`config.mk`:
```
export PLATFORM = ihp-sg13g2
export DESIGN_NAME = mem_arbiter
export DESIGN_NICKNAME = d
export VERILOG_FILES = /design/src/rtl/mem_arbiter.sv
export SDC_FILE = /design/constraint.sdc
export NUM_CORES = 1
export LEC_CHECK = 0
export BUFFER_PORTS_ARGS = -buffer_cell sg13g2_buf_2
export CORE_MARGIN = 20
export CORE_UTILIZATION = 35
export CTS_CLUSTER_DIAMETER = 120
export DETAILED_ROUTE_END_ITERATION = 6
export GPL_ROUTABILITY_DRIVEN = 0
export PLACE_DENSITY_LB_ADDON = 0.3
export SLEW_MARGIN = 20
export SYNTH_ARGS = -nofsm -noshare
export SYNTH_HDL_FRONTEND = slang
export SYNTH_SLANG_ARGS = --single-unit
```
`constraint.sdc`:
```
create_clock -name clk -period 6.3 [get_ports clk]
set_input_delay 1.26 -clock clk [delete_from_list [all_inputs] [get_ports clk]]
set_output_delay 1.26 -clock clk [all_outputs]
set_load 0.05 [all_outputs]
```
`src/rtl/mem_arbiter.sv`:
```
// Shares one external memory bus between instruction fetch and load/store.
// Steers byte lanes and extends loads. Define MEM_ARB_RR_EN to get round-robin grants.
module mem_arbiter #(
    parameter int DATA_WIDTH = 32
) (
    input  logic                  clk,
    input  logic                  rst,
    input  logic                  i_if_req,
    input  logic [DATA_WIDTH-1:0] i_if_addr,
    output logic [DATA_WIDTH-1:0] o_if_rdata,
    output logic                  o_if_ready,
    input  logic                  i_dm_req,
    input  logic                  i_dm_we,
    input  logic [DATA_WIDTH-1:0] i_dm_addr,
    input  logic [DATA_WIDTH-1:0] i_dm_wdata,
    input  logic [2:0]            i_dm_funct3,
    output logic [DATA_WIDTH-1:0] o_dm_rdata,
    output logic                  o_dm_ready,
    output logic                  o_dm_misalign,
    output logic                  o_bus_req,
    output logic                  o_bus_we,
    output logic [DATA_WIDTH-1:0] o_bus_addr,
    output logic [DATA_WIDTH-1:0] o_bus_wdata,
    output logic [3:0]            o_bus_be,
    input  logic                  i_bus_ack,
    input  logic [DATA_WIDTH-1:0] i_bus_rdata,
    output logic                  o_stall
);

    typedef enum logic [1:0] {IDLE, IF_BUS, DM_BUS, DM_ERR} state_t;

    state_t                state_q, state_d;
    logic [DATA_WIDTH-1:0] addr_q, addr_d;
    logic [DATA_WIDTH-1:0] wdata_q, wdata_d;
    logic [3:0]            be_q, be_d;
    logic                  we_q, we_d;
    logic [2:0]            f3_q, f3_d;
    logic [1:0]            lane_q, lane_d;
    logic                  if_ready_q, if_ready_d;
    logic                  dm_ready_q, dm_ready_d;
    logic                  misalign_q, misalign_d;
    logic [DATA_WIDTH-1:0] if_rdata_q, if_rdata_d;
    logic [DATA_WIDTH-1:0] dm_rdata_q, dm_rdata_d;

    logic                  grant_dm;
    logic                  dm_misalign;
    logic [3:0]            dm_be;
    logic [DATA_WIDTH-1:0] dm_wdata;
    logic [DATA_WIDTH-1:0] rd_shift;
    logic [DATA_WIDTH-1:0] ld_ext;
    logic                  ld_sgn;
    logic                  unused_if_addr;

    assign unused_if_addr = ^i_if_addr[1:0];

`ifdef MEM_ARB_RR_EN
    // 1 = data was granted last; the other requester wins a tie.
    logic last_dm_q, last_dm_d;
    assign grant_dm = i_dm_req & (~i_if_req | ~last_dm_q);
`else
    assign grant_dm = i_dm_req;
`endif

    always_comb begin
        dm_misalign = 1'b0;
        dm_be       = 4'hF;
        dm_wdata    = i_dm_wdata;
        case (i_dm_funct3[1:0])
            2'b00: begin
                dm_be    = 4'b0001 << i_dm_addr[1:0];
                dm_wdata = {4{i_dm_wdata[7:0]}};
            end
            2'b01: begin
                dm_misalign = i_dm_addr[0];
                dm_be       = 4'b0011 << {i_dm_addr[1], 1'b0};
                dm_wdata    = {2{i_dm_wdata[15:0]}};
            end
            2'b10: dm_misalign = |i_dm_addr[1:0];
            default: ;
        endcase
    end

    // Load path uses the lane/size captured at request time, not the live inputs.
    assign rd_shift = i_bus_rdata >> {lane_q, 3'b000};
    assign ld_sgn   = ~f3_q[2];

    always_comb begin
        case (f3_q[1:0])
            2'b00:   ld_ext = {{(DATA_WIDTH-8){ld_sgn & rd_shift[7]}}, rd_shift[7:0]};
            2'b01:   ld_ext = {{(DATA_WIDTH-16){ld_sgn & rd_shift[15]}}, rd_shift[15:0]};
            default: ld_ext = i_bus_rdata;
        endcase
    end

    always_comb begin
        state_d    = state_q;
        addr_d     = addr_q;
        wdata_d    = wdata_q;
        be_d       = be_q;
        we_d       = we_q;
        f3_d       = f3_q;
        lane_d     = lane_q;
        if_ready_d = 1'b0;
        dm_ready_d = 1'b0;
        misalign_d = 1'b0;
        if_rdata_d = if_rdata_q;
        dm_rdata_d = dm_rdata_q;
`ifdef MEM_ARB_RR_EN
        last_dm_d  = last_dm_q;
`endif
        case (state_q)
            IDLE: begin
                // The requester just answered still holds req this cycle; skip it.
                if (!if_ready_q && !dm_ready_q) begin
                    if (grant_dm) begin
`ifdef MEM_ARB_RR_EN
                        last_dm_d = 1'b1;
`endif
                        if (dm_misalign) begin
                            state_d = DM_ERR;
                        end else begin
                            state_d = DM_BUS;
                            addr_d  = {i_dm_addr[DATA_WIDTH-1:2], 2'b00};
                            we_d    = i_dm_we;
                            be_d    = dm_be;
                            wdata_d = dm_wdata;
                            f3_d    = i_dm_funct3;
                            lane_d  = i_dm_addr[1:0];
                        end
                    end else if (i_if_req) begin
`ifdef MEM_ARB_RR_EN
                        last_dm_d = 1'b0;
`endif
                        state_d = IF_BUS;
                        addr_d  = {i_if_addr[DATA_WIDTH-1:2], 2'b00};
                        we_d    = 1'b0;
                        be_d    = 4'hF;
                    end
                end
            end
            IF_BUS: begin
                if (i_bus_ack) begin
                    state_d    = IDLE;
                    if_ready_d = 1'b1;
                    if_rdata_d = i_bus_rdata;
                end
            end
            DM_BUS: begin
                if (i_bus_ack) begin
                    state_d    = IDLE;
                    dm_ready_d = 1'b1;
                    dm_rdata_d = ld_ext;
                end
            end
            DM_ERR: begin
                state_d    = IDLE;
                dm_ready_d = 1'b1;
                misalign_d = 1'b1;
                dm_rdata_d = '0;
            end
            default: state_d = IDLE;
        endcase
    end

    always_ff @(posedge clk or posedge rst) begin
        if (rst) begin
            state_q    <= IDLE;
            addr_q     <= '0;
            wdata_q    <= '0;
            be_q       <= '0;
            we_q       <= 1'b0;
            f3_q       <= '0;
            lane_q     <= '0;
            if_ready_q <= 1'b0;
            dm_ready_q <= 1'b0;
            misalign_q <= 1'b0;
            if_rdata_q <= '0;
            dm_rdata_q <= '0;
`ifdef MEM_ARB_RR_EN
            last_dm_q  <= 1'b0;
`endif
        end else begin
            state_q    <= state_d;
            addr_q     <= addr_d;
            wdata_q    <= wdata_d;
            be_q       <= be_d;
            we_q       <= we_d;
            f3_q       <= f3_d;
            lane_q     <= lane_d;
            if_ready_q <= if_ready_d;
            dm_ready_q <= dm_ready_d;
            misalign_q <= misalign_d;
            if_rdata_q <= if_rdata_d;
            dm_rdata_q <= dm_rdata_d;
`ifdef MEM_ARB_RR_EN
            last_dm_q  <= last_dm_d;
`endif
        end
    end

    assign o_bus_req     = (state_q == IF_BUS) || (state_q == DM_BUS);
    assign o_bus_we      = we_q;
    assign o_bus_addr    = addr_q;
    assign o_bus_wdata   = wdata_q;
    assign o_bus_be      = be_q;
    assign o_if_ready    = if_ready_q;
    assign o_if_rdata    = if_rdata_q;
    assign o_dm_ready    = dm_ready_q;
    assign o_dm_rdata    = dm_rdata_q;
    assign o_dm_misalign = misalign_q;
    assign o_stall       = (i_if_req & ~if_ready_q) | (i_dm_req & ~dm_ready_q);

endmodule

```
Word level (Yosys, flattened, before mapping)
Index checks and enable logic that the tools add are counted.
{"block": "totals", "regBits": 143, "out_inout_bits": 138, "input_bits": 137, "wordCells": 76}
{"block": "classes", "reduce_logical": 16, "n_bitwise": 9, "muxes": 25, "shift": 3, "n_eq_ne": 11}
{"operator": "32-bit one-hot mux with 2 select lines", "count": 3}
{"operator": "32-bit 2-to-1 mux", "count": 4}
{"operator": "32-bit by 5-bit right shift with 16-bit output", "count": 1}
{"operator": "4-bit 2-to-1 mux", "count": 3}
{"operator": "2-bit 2-to-1 mux", "count": 4}
{"operator": "4-bit one-hot mux with 2 select lines", "count": 1}
{"operator": "4-bit AND reduction", "count": 2}
{"operator": "1-bit 2-to-1 mux", "count": 7}
{"operator": "2-bit by 1-bit equality test with 1-bit output, second input constant", "count": 3}
{"operator": "2-bit equality test, second input constant", "count": 3}
{"operator": "2-bit zero test", "count": 3}
{"operator": "2-bit inequality test, second input constant", "count": 3}
{"operator": "2-bit one-hot mux with 3 select lines", "count": 1}
{"operator": "1-bit AND", "count": 4}
{"operator": "1-bit NOT", "count": 4}
{"operator": "1-bit one-hot mux with 2 select lines", "count": 2}
{"operator": "2-bit AND reduction", "count": 2}
{"operator": "2-bit nonzero test", "count": 2}
{"operator": "2-bit OR reduction", "count": 2}
{"operator": "1-bit by 2-bit << shifter with 4-bit output, first input constant", "count": 1}
{"operator": "2-bit by 2-bit << shifter with 4-bit output, first input constant", "count": 1}
{"operator": "3-bit inequality test, second input constant", "count": 1}
{"operator": "3-bit AND reduction", "count": 1}
{"operator": "1-bit zero test", "count": 2}
{"operator": "4 further kinds", "count": 4}

Depth between registers and ports, before layout
Gate-level depths: netlist (run 1).
{"block": "depth", "ltp_word": 6, "ltp_mapped": 8, "mapped_depth_nobuf": 4}

Worst setup path before layout (run 1)
OpenSTA, ideal clock, no wires.
{"block": "synth_timing", "path_kind": "input-to-output", "start": "input i_if_req", "end": "output o_stall", "path_stages": 2, "t_required_ns": 5.040, "t_arrival_ns": 1.686, "path_slack_ns": 3.354, "cell_sequence": "inv_1 > o21ai_1"}
{"block": "synth_between", "elab_chain_cells": 2}
{"element": "start: declaration", "line_no": "8", "source": "input logic i_if_req,"}
{"element": "1-bit AND", "line_no": "211", "source": "assign o_stall = (i_if_req & ~if_ready_q) | (i_dm_req & ~dm_ready_q);"}
{"element": "1-bit bitwise OR", "line_no": "211"}
{"element": "end: declaration", "line_no": "27", "source": "output logic o_stall"}
No other way between the ends.

Worst setup path in the final report (run 1)
{"block": "layout_timing", "start": "input i_dm_req", "end": "output o_stall"}
{"block": "layout_between", "elab_chain_cells": 2}
{"element": "start: declaration", "line_no": "12", "source": "input logic i_dm_req,"}
{"element": "1-bit AND", "line_no": "211"}
{"element": "1-bit bitwise OR", "line_no": "211"}
No other way between the ends.

==> flow_summary.json, run 1 <==
{
  "outcome": "complete, but fails checks",
  "failed_checks": "fanout limit",
  "clock_latency_ns": 0.37,
  "max_freq_ghz": 0.350,
  "drv_fanout": 1,
  "drv_cap": 0,
  "rsz0062_at_grt": "false",
  "fillers": 1917,
  "r2r_slack_ns": 4.49,
  "drt-initial-drc-count": 216,
  "synth_xor_area_frac": 0.00118,
  "hold_buffers": 0,
  "postSynthAreaPerCell_um2": 22.7,
  "die_x_um": 227,
  "peakVddDrop_uv": 2440,
  "netlist_instances": 542,
  "grt_pass1_vias": 5827,
  "worstPathArrival_ns": 1.60,
  "io_buffers": 270,
  "diodes": 0,
  "r2r_cells": 7,
  "initial_core_util": 0.362,
  "endpoint_kind": "output port",
  "regArea_um2": 6910,
  "slew_viol_final": 0,
  "startpoint_type": "input pin",
  "grt_pass1_wl_um": 44100,
  "hold_class": "reg -> reg",
  "grt.total_usage": 0.0766,
  "hold_violations": 0,
  "post-route-min-period_ns": 2.86,
  "synth_cell_types": 32,
  "postCtsSetupBuffers": 0,
  "syn_area_um2": 12300,
  "powerDensity_nw_per_um2": 287,
  "drive_above_1_share": 0.375,
  "ys_warn_count": 1,
  "synth_seq_cells": 141,
  "synthSimpleGateAreaFrac": 0.0680,
  "whs_path_depth": 2,
  "vias_per_cell": 5.85,
  "fin_setup_tns_ns": 0,
  "antenna_found_initial": 0,
  "min_delay_worst_endpoint": "o_dm_rdata[7]$_DFFE_PP0P_",
  "rows": 48,
  "firstDrtPassIters": 4,
  "power.leakage_nw": 1240,
  "num_vias": 5234,
  "min_from": "o_dm_rdata[7]$_DFFE_PP0P_",
  "r2r_start": "lane_q[0]$_DFFE_PP0P_",
  "synth_comb_area_leader": "multiplexers",
  "synthMuxAreaShare": 0.236,
  "fp.dieH_um": 227,
  "seq_area_frac_synth": 0.561,
  "taps": 0,
  "skew_ns": 0.00748,
  "yosysTopAreaCellShare": 0.561,
  "synth_area_leader_cell": "dfrbpq_1",
  "cts_root_buffer": "buf_8",
  "crit_required_ns": 5.04,
  "grt_max_degree": 17,
  "postRouteAntennaNets": 0,
  "synth_compound_area_frac": 0.0801,
  "numCtsBuffers": 49,
  "coreArea_um2": 34000,
  "regToRegEndpoint": "o_dm_rdata[26]$_DFFE_PP0P_",
  "multiInputGateArea_um2": 4740,
  "cts_buffer_depth": 3,
  "cp_max_fo": 2,
  "synth_area_leaders": "dfrbpq_1 56%, mux2_1 24%, a22oi_1 3.4%",
  "fin_crit_sh": 0.454,
  "clock_sinks": 141,
  "crit_type": "in -> out",
  "finalPower_mw": 4.66,
  "dp_worst_setup_slack_ns": 3.44,
  "cts_tree": "done",
  "routed_wl_um": 30400,
  "htree_levels": 5,
  "ios": 275,
  "layout_setup_ws_ns": 3.44,
  "grt_overflow": 0,
  "wl_per_cell_um": 34.0,
  "drc_errors": 0,
  "cts-resized-gates": 0,
  "setup-violations-final": 0,
  "areaGrowthSynthToFinish_pct": 31.8,
  "worstMarginPinSlew_ns": 0.562,
  "relSlewSlack": 0.776,
  "layout.nets": 1020,
  "dieArea_um2": 51800,
  "path_clk_slew_ns": 0.02,
  "dp_hpwl_um": 24600
}
[cells in the final DEF, fill, tap and decap left out, drive strengths merged, types with 3 or more instances in the layout]
cell type and count:
a21oi 11, a221oi 9, a22oi 39, and2 9, buf 383, dfrbpq 141
inv 24, mux2 160, nand2 35, nand2b 4, nor2 8, nor2b 13
nor3 3, o21ai 34, or3 8
[stage by stage]
| step | hold WS (ns) | util | instance area (µm²) | instances |
|---|---|---|---|---|
| floorplan | 0.313 | - | 12300 | 543 |
| global placement | 0.273 | 0.431 | 14600 | 832 |
| detailed placement | 0.283 | 0.431 | 14600 | 832 |
| CTS | 0.291 | 0.477 | 16200 | 894 |
| global route | 0.324 | 0.477 | 16200 | 894 |
| finish | 0.291 | 0.477 | 16200 | 894 |
[sequential cells by signal (all words and copies together), names as in the netlist]
| register | cells |
|---|---|
| o_dm_misalign | 1 |
| o_bus_addr | 30 |
| o_bus_we | 1 |
| o_dm_ready | 1 |
| o_bus_be | 4 |
| o_if_ready | 1 |
| o_if_rdata | 32 |
| lane_q | 2 |
| o_bus_wdata | 32 |
| f3_q | 3 |
| state_q | 2 |
| o_dm_rdata | 32 |
[logic make-up after synthesis]
logic type / Yosys count
muxes: 160
buffers and inverters: 56
DFF: 141
AOI/OAI and AO/OA: 94
xor gates and xnor gates: 1
and+or+nand+nor: 89
other: 1
[report_power, final]
group / switching, mW / internal, mW
combinational: 1.06 / 0.595
clock: 0.324 / 0.758
sequential: 0.145 / 1.78
total: 1.53 / 3.13
[worst max path at each step]
stage / startpoint / endpoint / slack [ns] / depth (start not counted)
floorplan: rst / f3_q[0]$_DFFE_PP0P_ / 2.43 / 1
global placement: i_if_req / o_stall / 3.43 / 4
detailed placement: i_dm_req / o_stall / 3.44 / 4
CTS: i_dm_req / o_stall / 3.44 / 4
global route: i_dm_req / o_stall / 3.42 / 4
finish: i_dm_req / o_stall / 3.44 / 4
[worst max-delay path: stages]
cell      delay, ns
buf_2          0.06
nand2b_1       0.07
o21ai_1        0.05
buf_2          0.17
[cell type report]
| cell class | instances | area share |
|---|---|---|
| clock buffer | 49 | 0.0928 |
| clock inverter | 13 | 0.00436 |
| inverter | 11 | 0.00380 |
| multi-input combinational | 344 | 0.292 |
| sequential | 141 | 0.426 |
| tie | 2 | 0.000895 |
| timing repair buffer | 334 | 0.180 |
[metal layers]
layer   wire length [µm]  vias up  global-route usage
Metal1                 -     2746                   -
Metal2             15200     2431               0.176
Metal3             14700       55               0.134
Metal4               509        2             0.00119
Metal5                 3        -                   0
[cells in the mapped netlist]
cell / number
a22oi_1: 39
a21oi_1: 9
buf_1: 22
a21oi_2: 2
nand2b_1: 4
inv_1: 10
and3_1: 1
buf_2: 7
tielo: 1
dfrbpq_1: 141
nor2_2: 2
or2_1: 1
buf_8: 11
a21o_1: 1
nand3b_1: 2
nor2_1: 6
nor2b_1: 13
nand2_1: 25
buf_16: 1
mux2_1: 160
xor2_1: 1
nor4_2: 1
nor3_1: 3
a221oi_1: 9
nand2_2: 10
or3_1: 8
or4_1: 2
nand3_1: 2
buf_4: 4
inv_2: 1
o21ai_1: 34
and2_1: 9
Note: power is estimated with default switching activity, not from simulation.
==> run 2, diff against run 1 <==
==> constraint.sdc (replaced) <==
create_clock -name clk -period 2.8 [get_ports clk]
set_input_delay 0.56 -clock clk [delete_from_list [all_inputs] [get_ports clk]]
set_output_delay 0.56 -clock clk [all_outputs]
set_load 0.05 [all_outputs]
==> run 2 against run 1 <==
  * The flow still finishes with violations (fanout limit)
  * Cell count rose by 0.45%
  * Clock-buffer cell count did not move
  * Worst setup slack lost 2.3 ns
  * Die area stayed put
  * Sequential cell count unchanged
  * Critical endpoint is now o_dm_rdata[31]$_DFFE_PP0P_
  * Largest cell class unchanged
  * Largest power group unchanged
==> flow_summary.json, run 2 (synthesis results as in run 1) <==
{
  "min_delay_worst_endpoint": "o_dm_rdata[7]$_DFFE_PP0P_",
  "final_cell_mix": "272 x buf_2, 160 x mux2_1, 141 x dfrbpq_1, 66 x buf_1, 39 x a22oi_1",
  "clock_latency_ns": 0.37,
  "power_frac_clock": 0.232,
  "initial_core_util": 0.362,
  "whs_path_depth": 2,
  "cts-resized-gates": 0,
  "p_switching_mw": 3.44,
  "firstDrtPassIters": 4,
  "outcome": "complete, but fails checks",
  "io_buffers": 270,
  "num_vias": 5321,
  "post-route-util": 0.478,
  "die_x_um": 227,
  "drive_above_1_share": 0.376,
  "hold_buffers": 0,
  "combPwrFrac": 0.355,
  "max_freq_ghz": 0.593,
  "worstMarginPinSlew_ns": 0.502,
  "layout.nets": 1024,
  "grt_overflow": 0,
  "fillers": 1974,
  "hold_class": "reg -> reg",
  "fin_setup_tns_ns": 0,
  "dieArea_um2": 51800,
  "taps": 0,
  "dp_hpwl_um": 25000,
  "antenna_found_initial": 0,
  "failed_checks": "fanout limit",
  "crit_required_ns": 3.04,
  "pwr-share-seq": 0.414,
  "grt.total_usage": 0.0779,
  "drv_fanout": 1,
  "numCtsBuffers": 49,
  "slew_viol_final": 0,
  "fp.dieH_um": 227,
  "p_sw_frac": 0.328,
  "hold_violations": 0,
  "drc_errors": 0,
  "areaGrowthSynthToFinish_pct": 32.1,
  "cts_root_buffer": "buf_8",
  "postRouteAntennaNets": 0,
  "wl_per_cell_um": 34.6,
  "endpoint_kind": "flip-flop",
  "startpoint_type": "flip-flop",
  "cts_tree": "done",
  "drv_cap": 0,
  "r2r_start": "lane_q[0]$_DFFE_PP0P_",
  "regToRegEndpoint": "o_dm_rdata[31]$_DFFE_PP0P_",
  "postCtsSetupBuffers": 0,
  "cts_buffer_depth": 3,
  "grt_pass1_vias": 5847,
  "power.leakage_nw": 1230,
  "powerDensity_nw_per_um2": 646,
  "r2r_slack_ns": 1.11,
  "diodes": 0,
  "vias_per_cell": 5.93,
  "coreArea_um2": 34000,
  "p_int_mw": 7.05,
  "relSlewSlack": 0.800,
  "post-route-min-period_ns": 1.69,
  "setup-violations-final": 0,
  "grt_max_degree": 17,
  "drt-initial-drc-count": 189,
  "rows": 48,
  "finalHoldWorstSlack_ns": 0.288,
  "finalPower_mw": 10.5,
  "peakVddDrop_uv": 5930,
  "htree_levels": 5,
  "final_common_cell": "buf_2",
  "cp_max_fo": 8,
  "fin_crit_sh": 0.602,
  "dp_worst_setup_slack_ns": 0.837,
  "r2r_cells": 6,
  "min_from": "o_dm_rdata[7]$_DFFE_PP0P_",
  "ios": 275,
  "grt_pass1_wl_um": 44700,
  "clock_sinks": 141,
  "skew_ns": 0.00497,
  "routed_wl_um": 31100,
  "worstPathArrival_ns": 1.93,
  "layout_setup_ws_ns": 1.11,
  "rsz0062_at_grt": "false",
  "path_clk_slew_ns": 0.03,
  "crit_type": "reg -> reg"
}
run 2: changes by cell type in the layout (fill, tap and decap cells not counted), sizes merged:
cell	before	now
buf	383	387
run 2: cell type report:
cell class              instances  area [µm²]  area share
clock buffers                  49        1500      0.0926
clock inverters                13        70.8     0.00436
inverters                      11        63.5     0.00391
multi-input cells             344        4740       0.292
flip-flops and latches        141        6910       0.425
tie cells                       2        14.5    0.000893
repair buffers                338        2950       0.181
run 2: how the worst max path moves through the flow:
stage	end	start	slack (ns)
finish	o_dm_rdata[31]$_DFFE_PP0P_	lane_q[0]$_DFFE_PP0P_	1.11
global route	o_dm_rdata[31]$_DFFE_PP0P_	lane_q[0]$_DFFE_PP0P_	1.03
CTS	o_dm_rdata[31]$_DFFE_PP0P_	lane_q[0]$_DFFE_PP0P_	1.13
detailed placement	o_bus_wdata[24]$_DFFE_PP0P_	i_dm_addr[0]	0.84
global placement	o_bus_wdata[26]$_DFFE_PP0P_	i_dm_addr[0]	0.85
floorplan	f3_q[0]$_DFFE_PP0P_	rst	0.80
run 2: power by group through the flow:
stage / clock network, mW / registers [mW] / logic [mW]
final: 2.43 / 4.34 / 3.72
after global routing: 2.57 / 4.42 / 3.94
after CTS: 2.47 / 4.35 / 3.76
after detailed placement: 0 / 4.36 / 3.76
after global placement: 0 / 4.35 / 3.75
after floorplan: 0 / 5.69 / 1.40
run 2: stage by stage:
stage	instance area (µm²)	instances
floorplan	12300	543
global placement	14700	836
detailed placement	14700	836
CTS	16200	898
global route	16200	898
finish	16200	898
run 2: worst max-delay path, stage by stage (launching register included):
cell	delay, ns
dfrbpq_1	0.27
nor2b_1	0.32
a221oi_1	0.21
or4_1	0.35
buf_1	0.16
buf_1	0.19
nand2_1	0.06
run 2: per-layer routing:
layer / wire length, µm / vias up / global-route usage / share of wire
Metal2: 15500 / 2495 / 0.179 / 0.50
Metal3: 15200 / 63 / 0.137 / 0.49
Metal5: 0 / - / 0 / 0
Metal4: 405 / 0 / 0 / 0.013
Metal1: - / 2763 / - / -
